[config.mk]
export PLATFORM = ihp-sg13g2
export DESIGN_NAME = fp_cond_branch_unit
export DESIGN_NICKNAME = d
export VERILOG_FILES = /design/src/rtl/fcc_pkg.sv /design/src/rtl/fcc_forward_pipe.sv /design/src/rtl/fp_cond_branch_unit.sv
export SDC_FILE = /design/constraint.sdc
export NUM_CORES = 1
export LEC_CHECK = 0
export ABC_AREA = 1
export BUFFER_PORTS_ARGS = -buffer_cell sg13g2_buf_2
export CAP_MARGIN = 10
export CORE_ASPECT_RATIO = 1.5
export CORE_MARGIN = 25
export CORE_UTILIZATION = 45
export DETAILED_ROUTE_END_ITERATION = 8
export MAX_ROUTING_LAYER = Metal4
export PLACE_DENSITY = 0.75
export SYNTH_ARGS = -nofsm -noshare
export SYNTH_HDL_FRONTEND = slang
export SYNTH_SLANG_ARGS = --single-unit
export TNS_END_PERCENT = 1
[constraint.sdc]
create_clock -name clk -period 2.93 [get_ports clk]
set_input_delay 0.4395 -clock clk [delete_from_list [all_inputs] [get_ports clk]]
set_output_delay 0.4395 -clock clk [all_outputs]
set_load 0.02 [all_outputs]
[src/rtl/fcc_pkg.sv]
// Shared types and defaults for the FP condition-flag / bc1t/bc1f branch unit.
package fcc_pkg;
    localparam int PC_W_DEF  = 32;
    localparam int OFF_W_DEF = 16;

    // RESOLVE: normal zero-cycle branch resolution; WAIT_EX: compare moved EX->MEM, resolve from MEM
    typedef enum logic {
        RESOLVE = 1'b0,
        WAIT_EX = 1'b1
    } state_t;

    // Source of the effective flag; the youngest in-flight result wins
    typedef enum logic [1:0] {
        FWD_MEM  = 2'd0,
        FWD_WB   = 2'd1,
        FWD_ARCH = 2'd2
    } fwd_sel_t;
endpackage

[src/rtl/fcc_forward_pipe.sv]
// MEM/WB carry of the FP compare result, FCC commit and effective-flag forwarding mux.
module fcc_forward_pipe
    import fcc_pkg::*;
(
    input  logic clk,
    input  logic rst,
    input  logic i_adv,       // pipe advances this cycle (no global freeze)
    input  logic i_cmp_v,     // compare leaving EX, already flush-qualified
    input  logic i_cmp_r,
    output logic o_mem_r,
    output logic o_fcc,
    output logic o_eff_flag
);
    logic     r_mem_v, r_mem_r, r_wb_v, r_wb_r, r_fcc;
    fwd_sel_t w_sel;

    // Shift the compare down EX->MEM->WB and commit to FCC out of WB
    always_ff @(posedge clk or posedge rst) begin
        if (rst) begin
            r_mem_v <= 1'b0;
            r_mem_r <= 1'b0;
            r_wb_v  <= 1'b0;
            r_wb_r  <= 1'b0;
            r_fcc   <= 1'b0;
        end else if (i_adv) begin
            r_mem_v <= i_cmp_v;
            r_mem_r <= i_cmp_r;
            r_wb_v  <= r_mem_v;
            r_wb_r  <= r_mem_r;
            if (r_wb_v) r_fcc <= r_wb_r;
        end
    end

    // Pick the youngest valid result: MEM, then WB, then the architectural flag
    always_comb begin
        w_sel = FWD_ARCH;
        if (r_mem_v)     w_sel = FWD_MEM;
        else if (r_wb_v) w_sel = FWD_WB;
        case (w_sel)
            FWD_MEM: o_eff_flag = r_mem_r;
            FWD_WB:  o_eff_flag = r_wb_r;
            default: o_eff_flag = r_fcc;
        endcase
    end

    assign o_mem_r = r_mem_r;
    assign o_fcc   = r_fcc;
endmodule

[src/rtl/fp_cond_branch_unit.sv]
// bc1t/bc1f resolution in ID against the forwarded FP condition flag, with a
// one-cycle stall when the producing compare is still in EX.
module fp_cond_branch_unit
    import fcc_pkg::*;
#(
    parameter int PC_W  = PC_W_DEF,
    parameter int OFF_W = OFF_W_DEF
) (
    input  logic             clk,
    input  logic             rst,
    input  logic             cmp_valid_ex,
    input  logic             cmp_result_ex,
    input  logic             flush,
    input  logic             stall_ext,
    input  logic             br_valid_id,
    input  logic             br_tf_id,
    input  logic [PC_W-1:0]  br_pc_id,
    input  logic [OFF_W-1:0] br_offset_id,
    output logic             fcc_o,
    output logic             br_stall_o,
    output logic             br_taken_o,
    output logic [PC_W-1:0]  br_target_o
);
    state_t          r_state, w_state_nxt;
    logic            w_mem_r, w_eff_flag, w_flag, w_stall, w_taken;
    logic [PC_W-1:0] w_off_ext;

    // EX result is late-arriving and never forwarded; only MEM/WB/FCC feed the mux
    fcc_forward_pipe u_pipe (
        .clk        (clk),
        .rst        (rst),
        .i_adv      (~stall_ext),
        .i_cmp_v    (cmp_valid_ex & ~flush),
        .i_cmp_r    (cmp_result_ex),
        .o_mem_r    (w_mem_r),
        .o_fcc      (fcc_o),
        .o_eff_flag (w_eff_flag)
    );

    // State register
    always_ff @(posedge clk or posedge rst) begin
        if (rst) r_state <= RESOLVE;
        else     r_state <= w_state_nxt;
    end

    // Next state, stall and taken decision; reset forces outputs quiet immediately
    always_comb begin
        w_state_nxt = r_state;
        w_stall     = 1'b0;
        w_flag      = w_eff_flag;
        case (r_state)
            RESOLVE: begin
                if (br_valid_id && cmp_valid_ex) begin
                    w_stall     = 1'b1;
                    w_state_nxt = WAIT_EX;
                end
            end
            WAIT_EX: begin
                w_flag      = w_mem_r;
                w_state_nxt = RESOLVE;
            end
            default: w_state_nxt = RESOLVE;
        endcase
        if (stall_ext) w_state_nxt = r_state;
        if (flush) begin
            w_stall     = 1'b0;
            w_state_nxt = RESOLVE;
        end
        if (rst) w_stall = 1'b0;
        w_taken = br_valid_id & ~flush & ~rst & ~w_stall & (w_flag == br_tf_id);
    end

    assign br_stall_o  = w_stall;
    assign br_taken_o  = w_taken;
    // Word offset: sign-extend then scale by 4, wrapping modulo 2^PC_W
    assign w_off_ext   = {{(PC_W-OFF_W){br_offset_id[OFF_W-1]}}, br_offset_id};
    assign br_target_o = br_pc_id + {w_off_ext[PC_W-3:0], 2'b00};
endmodule

# Word-level counts from Yosys, hierarchy flattened
# Index checks and enable logic that the tools add are counted.
[word_totals]
output_inout_bits = 35
ff_bits = 6
in_bits = 56
[op_classes]
reduce_logical = 3
addsub = 1
n_eq_ne = 3
n_mux = 11
n_bitwise = 10
[op_table]
columns = ["operator", "n"]
rows = [
  ["$add A32 B32 Y32", 1],
  ["$mux W1", 7],
  ["$and A1 B1 Y1", 5],
  ["$not A1 Y1", 5],
  ["$mux W2", 2],
  ["$pmux W1 S2", 2],
  ["$eq A2 B1 Y1 const B", 1],
  ["$logic_not A2 Y1", 1],
  ["$ne A2 B2 Y1 const B", 1],
  ["$reduce_and A2 Y1", 1],
  ["$eq A1 B1 Y1", 1],
  ["$logic_and A1 B1 Y1", 1],
]

# Logic depth before layout (Yosys ltp)
# Gate-level depths: netlist (run 1).
[depth]
word_depth = 8
ltp_mapped = 28
depth_no_buf = 28

# Cells and area by module
# From an unflattened synthesis (run 1), not the netlist that was laid out.
[unflattened]
hier_cells = 283
area_unflattened_um2 = 2935.7
[modules_own_cells]
columns = ["module", "n_inst", "cells_per_inst", "area_per_inst_um2", "seq_area_each_um2"]
rows = [
  ["fp_cond_branch_unit", 1, 259, 2523.8, 49.0],
  ["fcc_forward_pipe", 1, 24, 411.9, 244.9],
]

# Least setup slack after synthesis (run 1)
# Ideal clock, no wire load.
[synth_path]
path_type = "input -> output"
startpoint = "input port br_pc_id[2]"
endpoint = "output port br_target_o[29]"
slack_ns = 0.438
stages = 25
t_arrival_ns = 2.053
required_ns = 2.491
n_path_buf = 0
cell_sequence = "nand2_2 > o21ai_1 > nand2_1 > nand2_2 > nand2_2 > nand3_1 > nand3_1 > nand2_1 > nand3_1 > nand2_2 > nand2_2 > nand2b_2 > nand3_1 > nand2_1 > nand3_1 > nand2_1 > nand3_1 > nand2_2 > nand3_1 > nand2_2 > nand2_2 > nand2_2 > nand2_2 > nand2_2 > xnor2_1"
[synth_via]
elab_chain_cells = 1
[synth_rtl]
columns = ["element", "line_no", "rtl"]
rows = [
  ["start: declaration", "fp_cond_branch_unit.sv:17", "input logic [PC_W-1:0] br_pc_id,"],
  ["$add A32 B32 Y32", "fp_cond_branch_unit.sv:77", "assign br_target_o = br_pc_id + {w_off_ext[PC_W-3:0], 2'b00};"],
  ["end: declaration", "fp_cond_branch_unit.sv:22", "output logic [PC_W-1:0] br_target_o"],
]
# Every way passes these cells.

# Final worst setup path (run 1)
[layout_path]
startpoint = "input port br_offset_id[0]"
endpoint = "output port br_target_o[29]"
[layout_via]
elab_chain_cells = 1
[layout_rtl]
columns = ["element", "line_no", "rtl"]
rows = [
  ["start: declaration", "fp_cond_branch_unit.sv:18", "input logic [OFF_W-1:0] br_offset_id,"],
  ["$add A32 B32 Y32", "fp_cond_branch_unit.sv:77", ""],
]
# Every way passes these cells.

==> impl_summary.txt, run 1 <==
----------------------------------------------------
[Status]
  Outcome ... finished clean

[Floorplan]
  Die W ... 112 um
  Num tapcells ... 0
  IO Pins ... 91
  Initial cell density of the core ... 0.470
  DIE HEIGHT ... 143 um
  Area of the die ... 16100 um2
  Core area ... 5570 um2
  Row count ... 24

[Worst hold path]
  Launch point of the worst hold path ... u_pipe.r_wb_v
  Cell depth of the worst min-delay path ... 2
  Kind of path behind the tightest hold check ... reg2reg
  Worst hold endpoint ... u_pipe.r_wb_v

[Timing]
  Total count of hold-check failures in the final report ... 0
  Pins over their fanout limit ... 0
  Number of setup violations in the final report ... 0
  Worst Hold Slack ... 0.295 ns
  Remaining max-slew budget at the tightest pin ... 0.916
  Fin crit period ... 2.84 ns
  Final period util ... 0.970
  Peak clock frequency supported by timing ... 352 MHz
  Transition time at the pin with the least slew margin ... 0.210 ns
  Final Max Tran Viols ... 0
  Setup repair after global routing missed its margin ... yes
  Largest clock skew in the final design ... 0.000277 ns

[Global routing]
  Pin count of the biggest net entering global routing ... 9
  Total congestion overflow ... 0
  First-pass GRT wire length ... 11000 um
  Initial antenna violation count ... 0
  Global-route usage over all layers ... 0.0871
  Via count of the first global-routing pass ... 1655

[Worst setup path]
  Endpoint arrival time on the critical path ... 2.40 ns
  Reg-to-Reg End ... r_state
  Worst Path Max Fanout ... 3
  Logic depth of the worst register-to-register path ... 3
  Launch instance of the worst register-to-register path ... r_state
  Cell family with most CP delay ... simple AND/OR/NAND/NOR gates
  Critical Path Max Stage Delay ... 0.14 ns
  Buffers plus inverters on the worst setup path ... 2
  Slowest CP cell ... sg13g2_o21ai_1
  Setup slack, reg-to-reg ... 2.34 ns
  Worst endpoint required time ... 2.49 ns
  Worst Setup Start Kind ... input port
  CP startpoint ... br_offset_id[0]
  Kind of capture point of the worst setup path ... output port
  Worst path most repeated cell ... sg13g2_nand2_2
  Worst setup path category ... in2out

[Route]
  Router iterations before antenna repair ... 4
  Via total after detailed routing ... 1797
  Wire length the detailed router placed on Metal2 ... 4610 um
  Average routed wire per standard cell ... 21.0 um
  DRC violations left ... 0
  Antenna-violating nets left ... 0
  Routed wire length ... 7490 um
  Routed wire length on Metal4 ... 125 um
  Via density per instance ... 5.03
  Total length of routed Metal3 wires ... 2750 um
  DR iter-0 viols ... 74

[Logic synthesis]
  Multiplexer fraction of the synthesized cell area ... 0
  Simple-gate share of the synthesized area ... 0.434
  Mapped cell area ... 2620 um2
  Dominant synthesized flop cell ... sg13g2_dfrbpq_1
  Combinational family with the most area after synthesis ... simple AND/OR/NAND/NOR gates
  Leading post-synthesis cells by cell area ... sg13g2_nand2_1 16%, sg13g2_xor2_1 14%, sg13g2_dfrbpq_1 11%
  Instance count of the mapped netlist ... 259
  Flip-flop and latch count after synthesis ... 6
  Number of warnings reported in the yosys synthesis log ... 1
  Cell with the most instances after synthesis ... sg13g2_nand2_1
  Cell taking the most area after synthesis ... sg13g2_nand2_1
  Number of nets produced by synthesis ... 315
  Synth cell count leaders ... 58 x sg13g2_nand2_1, 31 x sg13g2_inv_1, 26 x sg13g2_xor2_1
  Sequential area share after synthesis ... 0.112
  Top cell type's share of synthesized area ... 0.161
  Unique masters post-synth ... 20
  Post-synthesis average cell area ... 10.1 um2
  Xor/xnor cell area share of the yosys netlist ... 0.249
  Compound-Gate Fraction of Synth Area ... 0.123

[Power]
  Power Dens Cells ... 136 nW/um2
  Static leakage ... 141 nW
  Max rail drop VDD ... 1.18 mV

[Clocking]
  Latest clock arrival within the worst-skew pair ... 0.16 ns
  Clock buffer depth ... 2
  Library cell used as clock root buffer ... sg13g2_buf_4
  CTS H-tree lvls ... 1
  CTS clock-pin slew for the worst setup and hold paths ... 0.03 ns
  Inserted Clock Buffers ... 3
  Clock sink count ... 6
  TritonCTS clock tree ... built

[Job]
  Number of violations of the max-capacitance limit ... 0

[Cells and area]
  Total number of nets in the final design ... 415
  Post-route non-filler standard cell count ... 357
  Diode insertion count for antenna repair ... 0
  Layout overhead on the synthesized area ... 36.7%
  Ratio of cells with drive above 1 in the final layout ... 0.319
  Final Util ... 0.643

[Place]
  IO Port Bufs ... 86
  Final estimated routing congestion in global placement ... 0.704
  Post-placement cell count ... 345
  Post-DP HPWL ... 6650 um

----------------------------------------------------
how the worst max path moves through the flow:
| stage | slack [ns] | to | cells after the start |
|---|---|---|---|
| floorplan | 0.44 | br_target_o[29] | 25 |
| global placement | 0.15 | br_target_o[31] | 27 |
| detailed placement | 0.07 | br_target_o[29] | 27 |
| CTS | 0.07 | br_target_o[29] | 27 |
| global route | -0.1 | br_target_o[29] | 27 |
| finish | 0.09 | br_target_o[29] | 27 |
state kept, by name, summed over array words and instances (netlist names):
register        flops
r_state             1
u_pipe.o_fcc        1
u_pipe.o_mem_r      1
u_pipe.r_mem_v      1
u_pipe.r_wb_r       1
u_pipe.r_wb_v       1
through the flow:
stage                     setup TNS [ns]  instance area, um2  power, mW  worst slack, ns
after floorplan                        0                2620      0.307            0.438
after global placement                 0                3400      0.421            0.155
after detailed placement               0                3400      0.424           0.0715
after CTS                              0                3440      0.482           0.0680
after global routing              -0.322                3590      0.524          -0.0955
final                                  0                3590      0.488           0.0879
final cells by class:
| class | instances | area, um2 |
|---|---|---|
| fill | 341 | 1990 |
| inverter | 31 | 169 |
| timing repair buffer | 101 | 954 |
| multi-input combinational | 216 | 2120 |
| clock buffer | 3 | 43.5 |
| sequential | 6 | 294 |
placed cells by master (no fill, tap or decap):
| master | n |
|---|---|
| sg13g2_buf_4 | 3 |
| sg13g2_and2_1 | 1 |
| sg13g2_nand2_2 | 23 |
| sg13g2_buf_1 | 15 |
| sg13g2_buf_2 | 83 |
| sg13g2_nor3_1 | 2 |
| sg13g2_o21ai_1 | 24 |
| sg13g2_buf_16 | 1 |
| sg13g2_a21oi_1 | 10 |
| sg13g2_nand3_1 | 12 |
| sg13g2_nand2b_1 | 2 |
| sg13g2_nor4_1 | 2 |
| sg13g2_nor2b_1 | 8 |
| sg13g2_dfrbpq_1 | 6 |
| sg13g2_inv_1 | 31 |
| sg13g2_or2_1 | 8 |
| sg13g2_nor2_1 | 20 |
| sg13g2_buf_8 | 2 |
| sg13g2_xnor2_1 | 19 |
| sg13g2_nor2_2 | 1 |
| sg13g2_nand2b_2 | 1 |
| sg13g2_xor2_1 | 26 |
| sg13g2_nand2_1 | 56 |
| sg13g2_a221oi_1 | 1 |
worst reg2reg max path, delay by kind of cell, from the launching register on:
kind               cells  stage delay (ns)
DFF                    1             0.19
and+or+nand+nor        2             0.19
AOI/OAI and AO/OA      1             0.09
power breakdown:
group	switching [mW]	internal (mW)	total (mW)
Combinational	0.176	0.132	0.307
Clock	0.0199	0.0373	0.0573
Sequential	0.00256	0.120	0.123
cells by family (layout without fill, tap and decap cells):
family                 Yosys count  in the layout
AO/OA/AOI/OAI                   35             35
XOR/XNOR                        45             45
flip-flops                       6              6
AND/OR/NAND/NOR                136            136
buffers and inverters           37            135
what timing repair did:
| action | CTS | global route |
|---|---|---|
| endpoints found under the setup margin | 0 | 6 |
| gates resized for setup | 0 | 7 |
| setup buffers | 0 | 9 |
| hold buffers | 0 | 0 |
per-layer routing:
layer / GRT usage / up-vias / part of all wire
Metal2: 0.185 / 765 / 0.62
Metal4: 0 / 0 / 0.017
Metal1: - / 1002 / -
Metal3: 0.0790 / 30 / 0.37
Metal5: - / - / 0
(Power assumes the default switching activity.)
==> run 2: changes to the inputs <==
--- a/config.mk
+++ b/config.mk
@@ -13,8 +13,9 @@
 export CORE_UTILIZATION = 45
 export DETAILED_ROUTE_END_ITERATION = 8
 export MAX_ROUTING_LAYER = Metal4
-export PLACE_DENSITY = 0.75
+export PLACE_DENSITY = 0.73
 export SYNTH_ARGS = -nofsm -noshare
 export SYNTH_HDL_FRONTEND = slang
+export SYNTH_HIERARCHICAL = 1
 export SYNTH_SLANG_ARGS = --single-unit
 export TNS_END_PERCENT = 1
==> run 2 against run 1 <==
Final area is 3.3% higher. Area after synthesis up 12%. Flip-flop and latch count stayed put. Fmax up 4.1%. Wire length is 7.3% lower. Largest power group unchanged. Combinational power about the same. Global-route usage fell by 1.0 points.
==> impl_summary.txt, run 2 <==
----------------------------------------------------
[Worst setup path]
  Setup slack, reg-to-reg ... 2.34 ns
  Worst path most repeated cell ... sg13g2_nand2_2
  Endpoint arrival time on the critical path ... 2.29 ns
  Worst Setup Start Kind ... input port
  Worst endpoint required time ... 2.49 ns
  Launch instance of the worst register-to-register path ... r_state
  Worst Path Max Fanout ... 3
  Slowest CP cell ... sg13g2_o21ai_1
  Critical Path Max Stage Delay ... 0.13 ns
  Logic depth of the worst register-to-register path ... 3
  Kind of capture point of the worst setup path ... output port
  Reg-to-Reg End ... r_state
  Worst setup path category ... in2out

[Logic synthesis]
  Leading post-synthesis cells by cell area ... sg13g2_nand2_2 17%, sg13g2_nand2_1 11%, sg13g2_xnor2_1 10%
  Post-synthesis average cell area ... 10.4 um2
  Synth cell count leaders ... 46 x sg13g2_nand2_1, 45 x sg13g2_nand2_2, 34 x sg13g2_inv_1
  Number of warnings reported in the yosys synthesis log ... 4
  Unique masters post-synth ... 26
  Mapped cell area ... 2940 um2
  Cell taking the most area after synthesis ... sg13g2_nand2_2
  Instance count of the mapped netlist ... 283
  Flip-flop and latch count after synthesis ... 6
  Cell with the most instances after synthesis ... sg13g2_nand2_1
  Top cell type's share of synthesized area ... 0.167
  Dominant synthesized flop cell ... sg13g2_dfrbpq_1
  Sequential area share after synthesis ... 0.100
  Number of nets produced by synthesis ... 339

[Global routing]
  First-pass GRT wire length ... 11000 um
  Initial antenna violation count ... 0
  Pin count of the biggest net entering global routing ... 9
  Total congestion overflow ... 0
  Global-route usage over all layers ... 0.0769
  Via count of the first global-routing pass ... 1786

[Timing]
  Total count of hold-check failures in the final report ... 0
  Final Max Tran Viols ... 0
  Transition time at the pin with the least slew margin ... 0.192 ns
  Pins over their fanout limit ... 0
  Fin crit period ... 2.73 ns
  Number of setup violations in the final report ... 0
  Worst Hold Slack ... 0.301 ns
  Remaining max-slew budget at the tightest pin ... 0.924
  Peak clock frequency supported by timing ... 366 MHz
  Fin worst setup slack ... 0.201 ns
  Setup repair after global routing missed its margin ... no
  Final period util ... 0.932
  Sum Neg Setup Slack ... 0 ns
  Largest clock skew in the final design ... 0.00142 ns

[Cells and area]
  Number of fill cells in the layout ... 413
  Total number of nets in the final design ... 430
  Layout overhead on the synthesized area ... 26.2%
  Ratio of cells with drive above 1 in the final layout ... 0.390
  Top library cells by usage in the layout, fill and taps aside ... 86 x sg13g2_buf_2, 46 x sg13g2_nand2_1, 45 x sg13g2_nand2_2
  Final Util ... 0.601
  Post-route non-filler standard cell count ... 372
  Register cell area after layout ... 294 um2
  Area used by multi-input combinational logic ... 2330 um2
  Most common library cell in the layout ignoring fill and taps ... sg13g2_buf_2
  Diode insertion count for antenna repair ... 0
  Finished layout cell area ... 3710 um2

[Route]
  Antenna-violating nets left ... 0
  Router iterations before antenna repair ... 4
  DRC violations left ... 0
  DR iter-0 viols ... 102
  Via density per instance ... 4.70
  Average routed wire per standard cell ... 18.7 um
  Routed wire length ... 6950 um
  Via total after detailed routing ... 1747

[Worst hold path]
  Worst hold endpoint ... u_pipe/r_wb_r
  Launch point of the worst hold path ... u_pipe/r_wb_r
  Cell depth of the worst min-delay path ... 2
  Kind of path behind the tightest hold check ... reg2reg

[Clocking]
  Latest clock arrival within the worst-skew pair ... 0.16 ns
  Clock sink count ... 6
  CTS clock-pin slew for the worst setup and hold paths ... 0.03 ns
  Clock buffer depth ... 2
  # resized after CTS ... 0
  Buffers inserted during post-CTS setup optimization ... 0
  Library cell used as clock root buffer ... sg13g2_buf_4
  Number of hold-repair buffers added at the cts stage ... 0
  TritonCTS clock tree ... built
  CTS H-tree lvls ... 1
  Inserted Clock Buffers ... 3

[Power]
  Power Dens Cells ... 133 nW/um2
  Proportion of power drawn by the clock network ... 0.116
  Combinational fraction of design power ... 0.628
  Static leakage ... 165 nW
  Sequential fraction of design power ... 0.256
  Power Total ... 492 uW
  Design internal power ... 290 uW
  Switch share ... 0.412
  Max rail drop VDD ... 0.767 mV
  Net switching power of the design ... 203 uW

[Place]
  Final estimated routing congestion in global placement ... 0.642
  Worst slack at placement ... 0.182 ns
  Post-placement cell count ... 369
  Post-DP HPWL ... 6450 um
  Area of placed instances ... 3660 um2
  IO Port Bufs ... 86

[Floorplan]
  DIE HEIGHT ... 149 um
  Num tapcells ... 0
  Die W ... 116 um
  Initial cell density of the core ... 0.476
  IO Pins ... 91
  Row count ... 25
  Area of the die ... 17300 um2
  Core area ... 6170 um2

[Status]
  Outcome ... finished clean

[Job]
  Number of violations of the max-capacitance limit ... 0

----------------------------------------------------
## run 2: logic make-up after synthesis
group	after synthesis	synth area share
xor gates and xnor gates	42	0.208
muxes	1	0.00618
AOI/OAI and AO/OA	35	0.110
DFF	6	0.100
buffers and inverters	44	0.108
and+or+nand+nor	155	0.468
## run 2: power groups by stage
stage / Sequential [mW] / Combinational [mW] / Clock, mW
6_report: 0.126 / 0.309 / 0.0573
3_3_place_gp: 0.127 / 0.312 / 0
4_1_cts: 0.126 / 0.316 / 0.0578
5_1_grt: 0.127 / 0.343 / 0.0610
3_5_place_dp: 0.127 / 0.315 / 0
2_1_floorplan: 0.128 / 0.202 / 0
## run 2: worst max path at each step
| stage | depth (start not counted) | end | start |
|---|---|---|---|
| floorplan | 27 | br_target_o[29] | br_pc_id[2] |
| global placement | 30 | br_target_o[30] | br_pc_id[2] |
| detailed placement | 30 | br_target_o[30] | br_pc_id[2] |
| CTS | 30 | br_target_o[30] | br_pc_id[2] |
| global route | 30 | br_target_o[31] | br_pc_id[2] |
| finish | 30 | br_target_o[30] | br_pc_id[2] |
## run 2: per-layer routing
metal	global-route usage	routed length [um]	up-vias
Metal5	-	0	-
Metal4	0	58	0
Metal2	0.160	4430	686
Metal1	-	-	1046
Metal3	0.0724	2460	15
## run 2: layout make-up
| type | instances | area share |
|---|---|---|
| Sequential cell | 6 | 0.0793 |
| Timing Repair Buffer | 91 | 0.220 |
| Multi-Input combinational cell | 233 | 0.628 |
| Inverter | 39 | 0.0607 |
| Clock buffer | 3 | 0.0118 |
## run 2: critical path, delay by kind of cell
| family | cells | cell delay, ns |
|---|---|---|
| compound gates | 1 | 0.13 |
| simple gates | 27 | 1.55 |
| buf+inv | 2 | 0.17 |
==> run 3: changes to the inputs <==
--- a/config.mk
+++ b/config.mk
@@ -11,9 +11,11 @@
 export CORE_ASPECT_RATIO = 1.5
 export CORE_MARGIN = 25
 export CORE_UTILIZATION = 45
+export CTS_CLUSTER_SIZE = 8
 export DETAILED_ROUTE_END_ITERATION = 8
 export MAX_ROUTING_LAYER = Metal4
 export PLACE_DENSITY = 0.73
+export RECOVER_POWER = 25
 export SYNTH_ARGS = -nofsm -noshare
 export SYNTH_HDL_FRONTEND = slang
 export SYNTH_HIERARCHICAL = 1
==> constraint.sdc (replaced) <==
create_clock -name clk -period 3.3 [get_ports clk]
set_input_delay 0.495 -clock clk [delete_from_list [all_inputs] [get_ports clk]]
set_output_delay 0.495 -clock clk [all_outputs]
set_load 0.02 [all_outputs]
==> run 3 against run 2 <==
Wire length up 2.7%. Worst hold slack got worse by 0.0028 ns. Clock skew shrank 0.0013 ns. Count of clock-buffer cells in the layout stayed put.
==> impl_summary.txt, run 3 (synthesis gave the netlist of run 2 again) <==
----------------------------------------------------
[Global routing]
  First-pass GRT wire length ... 11200 um
  Global-route usage over all layers ... 0.0791
  Total congestion overflow ... 0
  Via count of the first global-routing pass ... 1801
  Pin count of the biggest net entering global routing ... 9
  Initial antenna violation count ... 0

[Worst setup path]
  Worst path most repeated cell ... sg13g2_nand2_2
  Launch instance of the worst register-to-register path ... r_state
  Worst Path Max Fanout ... 3
  Slowest CP cell ... sg13g2_nand3_1
  Worst Setup Start Kind ... input port
  CP startpoint ... br_pc_id[2]
  Critical Path Max Stage Delay ... 0.15 ns
  Worst endpoint required time ... 2.80 ns
  Kind of capture point of the worst setup path ... output port
  Endpoint arrival time on the critical path ... 2.41 ns
  Worst setup path category ... in2out

[Clocking]
  CTS H-tree lvls ... 1
  # resized after CTS ... 0
  Clock sink count ... 6
  Library cell used as clock root buffer ... sg13g2_buf_4
  Number of hold-repair buffers added at the cts stage ... 0
  Latest clock arrival within the worst-skew pair ... 0.16 ns
  Buffers inserted during post-CTS setup optimization ... 0
  CTS clock-pin slew for the worst setup and hold paths ... 0.03 ns
  TritonCTS clock tree ... built
  Clock buffer depth ... 2
  Inserted Clock Buffers ... 3

[Floorplan]
  Core area ... 6170 um2
  Area of the die ... 17300 um2
  IO Pins ... 91
  Num tapcells ... 0
  DIE HEIGHT ... 149 um
  Initial cell density of the core ... 0.476
  Row count ... 25
  Die W ... 116 um

[Timing]
  Final period util ... 0.881
  Number of setup violations in the final report ... 0
  Worst Hold Slack ... 0.298 ns
  Fin crit period ... 2.91 ns
  Setup repair after global routing missed its margin ... no
  Total count of hold-check failures in the final report ... 0
  Largest clock skew in the final design ... 0.000154 ns
  Remaining max-slew budget at the tightest pin ... 0.925
  Final Max Tran Viols ... 0
  Peak clock frequency supported by timing ... 344 MHz
  Transition time at the pin with the least slew margin ... 0.189 ns
  Sum Neg Setup Slack ... 0 ns
  Pins over their fanout limit ... 0

[Cells and area]
  Total number of nets in the final design ... 430
  Ratio of cells with drive above 1 in the final layout ... 0.384
  Most common library cell in the layout ignoring fill and taps ... sg13g2_buf_2
  Layout overhead on the synthesized area ... 26.0%
  Top library cells by usage in the layout, fill and taps aside ... 85 x sg13g2_buf_2, 47 x sg13g2_nand2_1, 44 x sg13g2_nand2_2
  Diode insertion count for antenna repair ... 0
  Number of fill cells in the layout ... 411

[Route]
  Average routed wire per standard cell ... 19.2 um
  Antenna-violating nets left ... 0
  Via total after detailed routing ... 1772
  Routed wire length ... 7130 um
  Router iterations before antenna repair ... 4
  DR iter-0 viols ... 82
  Via density per instance ... 4.76
  DRC violations left ... 0

[Power]
  Max rail drop VDD ... 0.659 mV
  Sequential fraction of design power ... 0.255
  Power Dens Cells ... 119 nW/um2
  Static leakage ... 167 nW
  Switch share ... 0.414
  Design internal power ... 257 uW
  Proportion of power drawn by the clock network ... 0.114
  Combinational fraction of design power ... 0.631
  Net switching power of the design ... 182 uW

[Place]
  Final estimated routing congestion in global placement ... 0.643
  IO Port Bufs ... 86
  Post-DP HPWL ... 6610 um

[Job]
  Number of violations of the max-capacitance limit ... 0

[Worst hold path]
  Launch point of the worst hold path ... u_pipe/r_wb_r
  Kind of path behind the tightest hold check ... reg2reg

[Status]
  Outcome ... finished clean

----------------------------------------------------
run 3: layout make-up:
cell class	instances	area, um2	area share
Multi-Input combinational cell	233	2320	0.628
Timing Repair Buffer	91	815	0.220
Sequential cell	6	294	0.0795
Inverter	39	225	0.0608
Clock buffer	3	43.5	0.0118
run 3: stage by stage:
stage	std cells	setup slack [ns]	instance area, um2	total power [mW]	utilization
2_1_floorplan	283	0.752	2940	0.292	-
3_3_place_gp	369	0.466	3660	0.390	0.594
3_5_place_dp	369	0.387	3660	0.394	0.594
4_1_cts	372	0.377	3710	0.445	0.601
5_1_grt	372	0.167	3700	0.472	0.600
6_report	372	0.391	3700	0.439	0.600
run 3: power by group through the flow:
stage,Sequential [mW],Combinational [mW],Clock [mW]
finish,0.112,0.277,0.0500
global route,0.113,0.306,0.0532
CTS,0.112,0.282,0.0506
detailed placement,0.113,0.281,0
global placement,0.113,0.277,0
floorplan,0.113,0.179,0
run 3: path summary, 6_finish.rpt:
path                                    to  slack (ns)  cells past startpoint
setup / recovery           br_target_o[30]        0.39                     30
hold / removal               u_pipe/r_wb_r        0.30                      2
setup reg to reg                   r_state        2.72                      3
hold reg to reg              u_pipe/r_wb_r        0.30                      2
max in group asynchronous    u_pipe/r_wb_v        2.60                      2
min in group asynchronous          r_state        0.57                      2
run 3: metal layers:
metal,part of all wire,wire (um),global-route usage
Metal4,0.0036,26,0
Metal2,0.65,4620,0.169
Metal3,0.35,2480,0.0712
Metal5,0,0,-
run 3: worst max-delay path: cells and delay by family:
family                 cells  cell delay [ns]
AO/OA/AOI/OAI              1             0.14
buffers and inverters      2             0.17
AND/OR/NAND/NOR           27             1.63
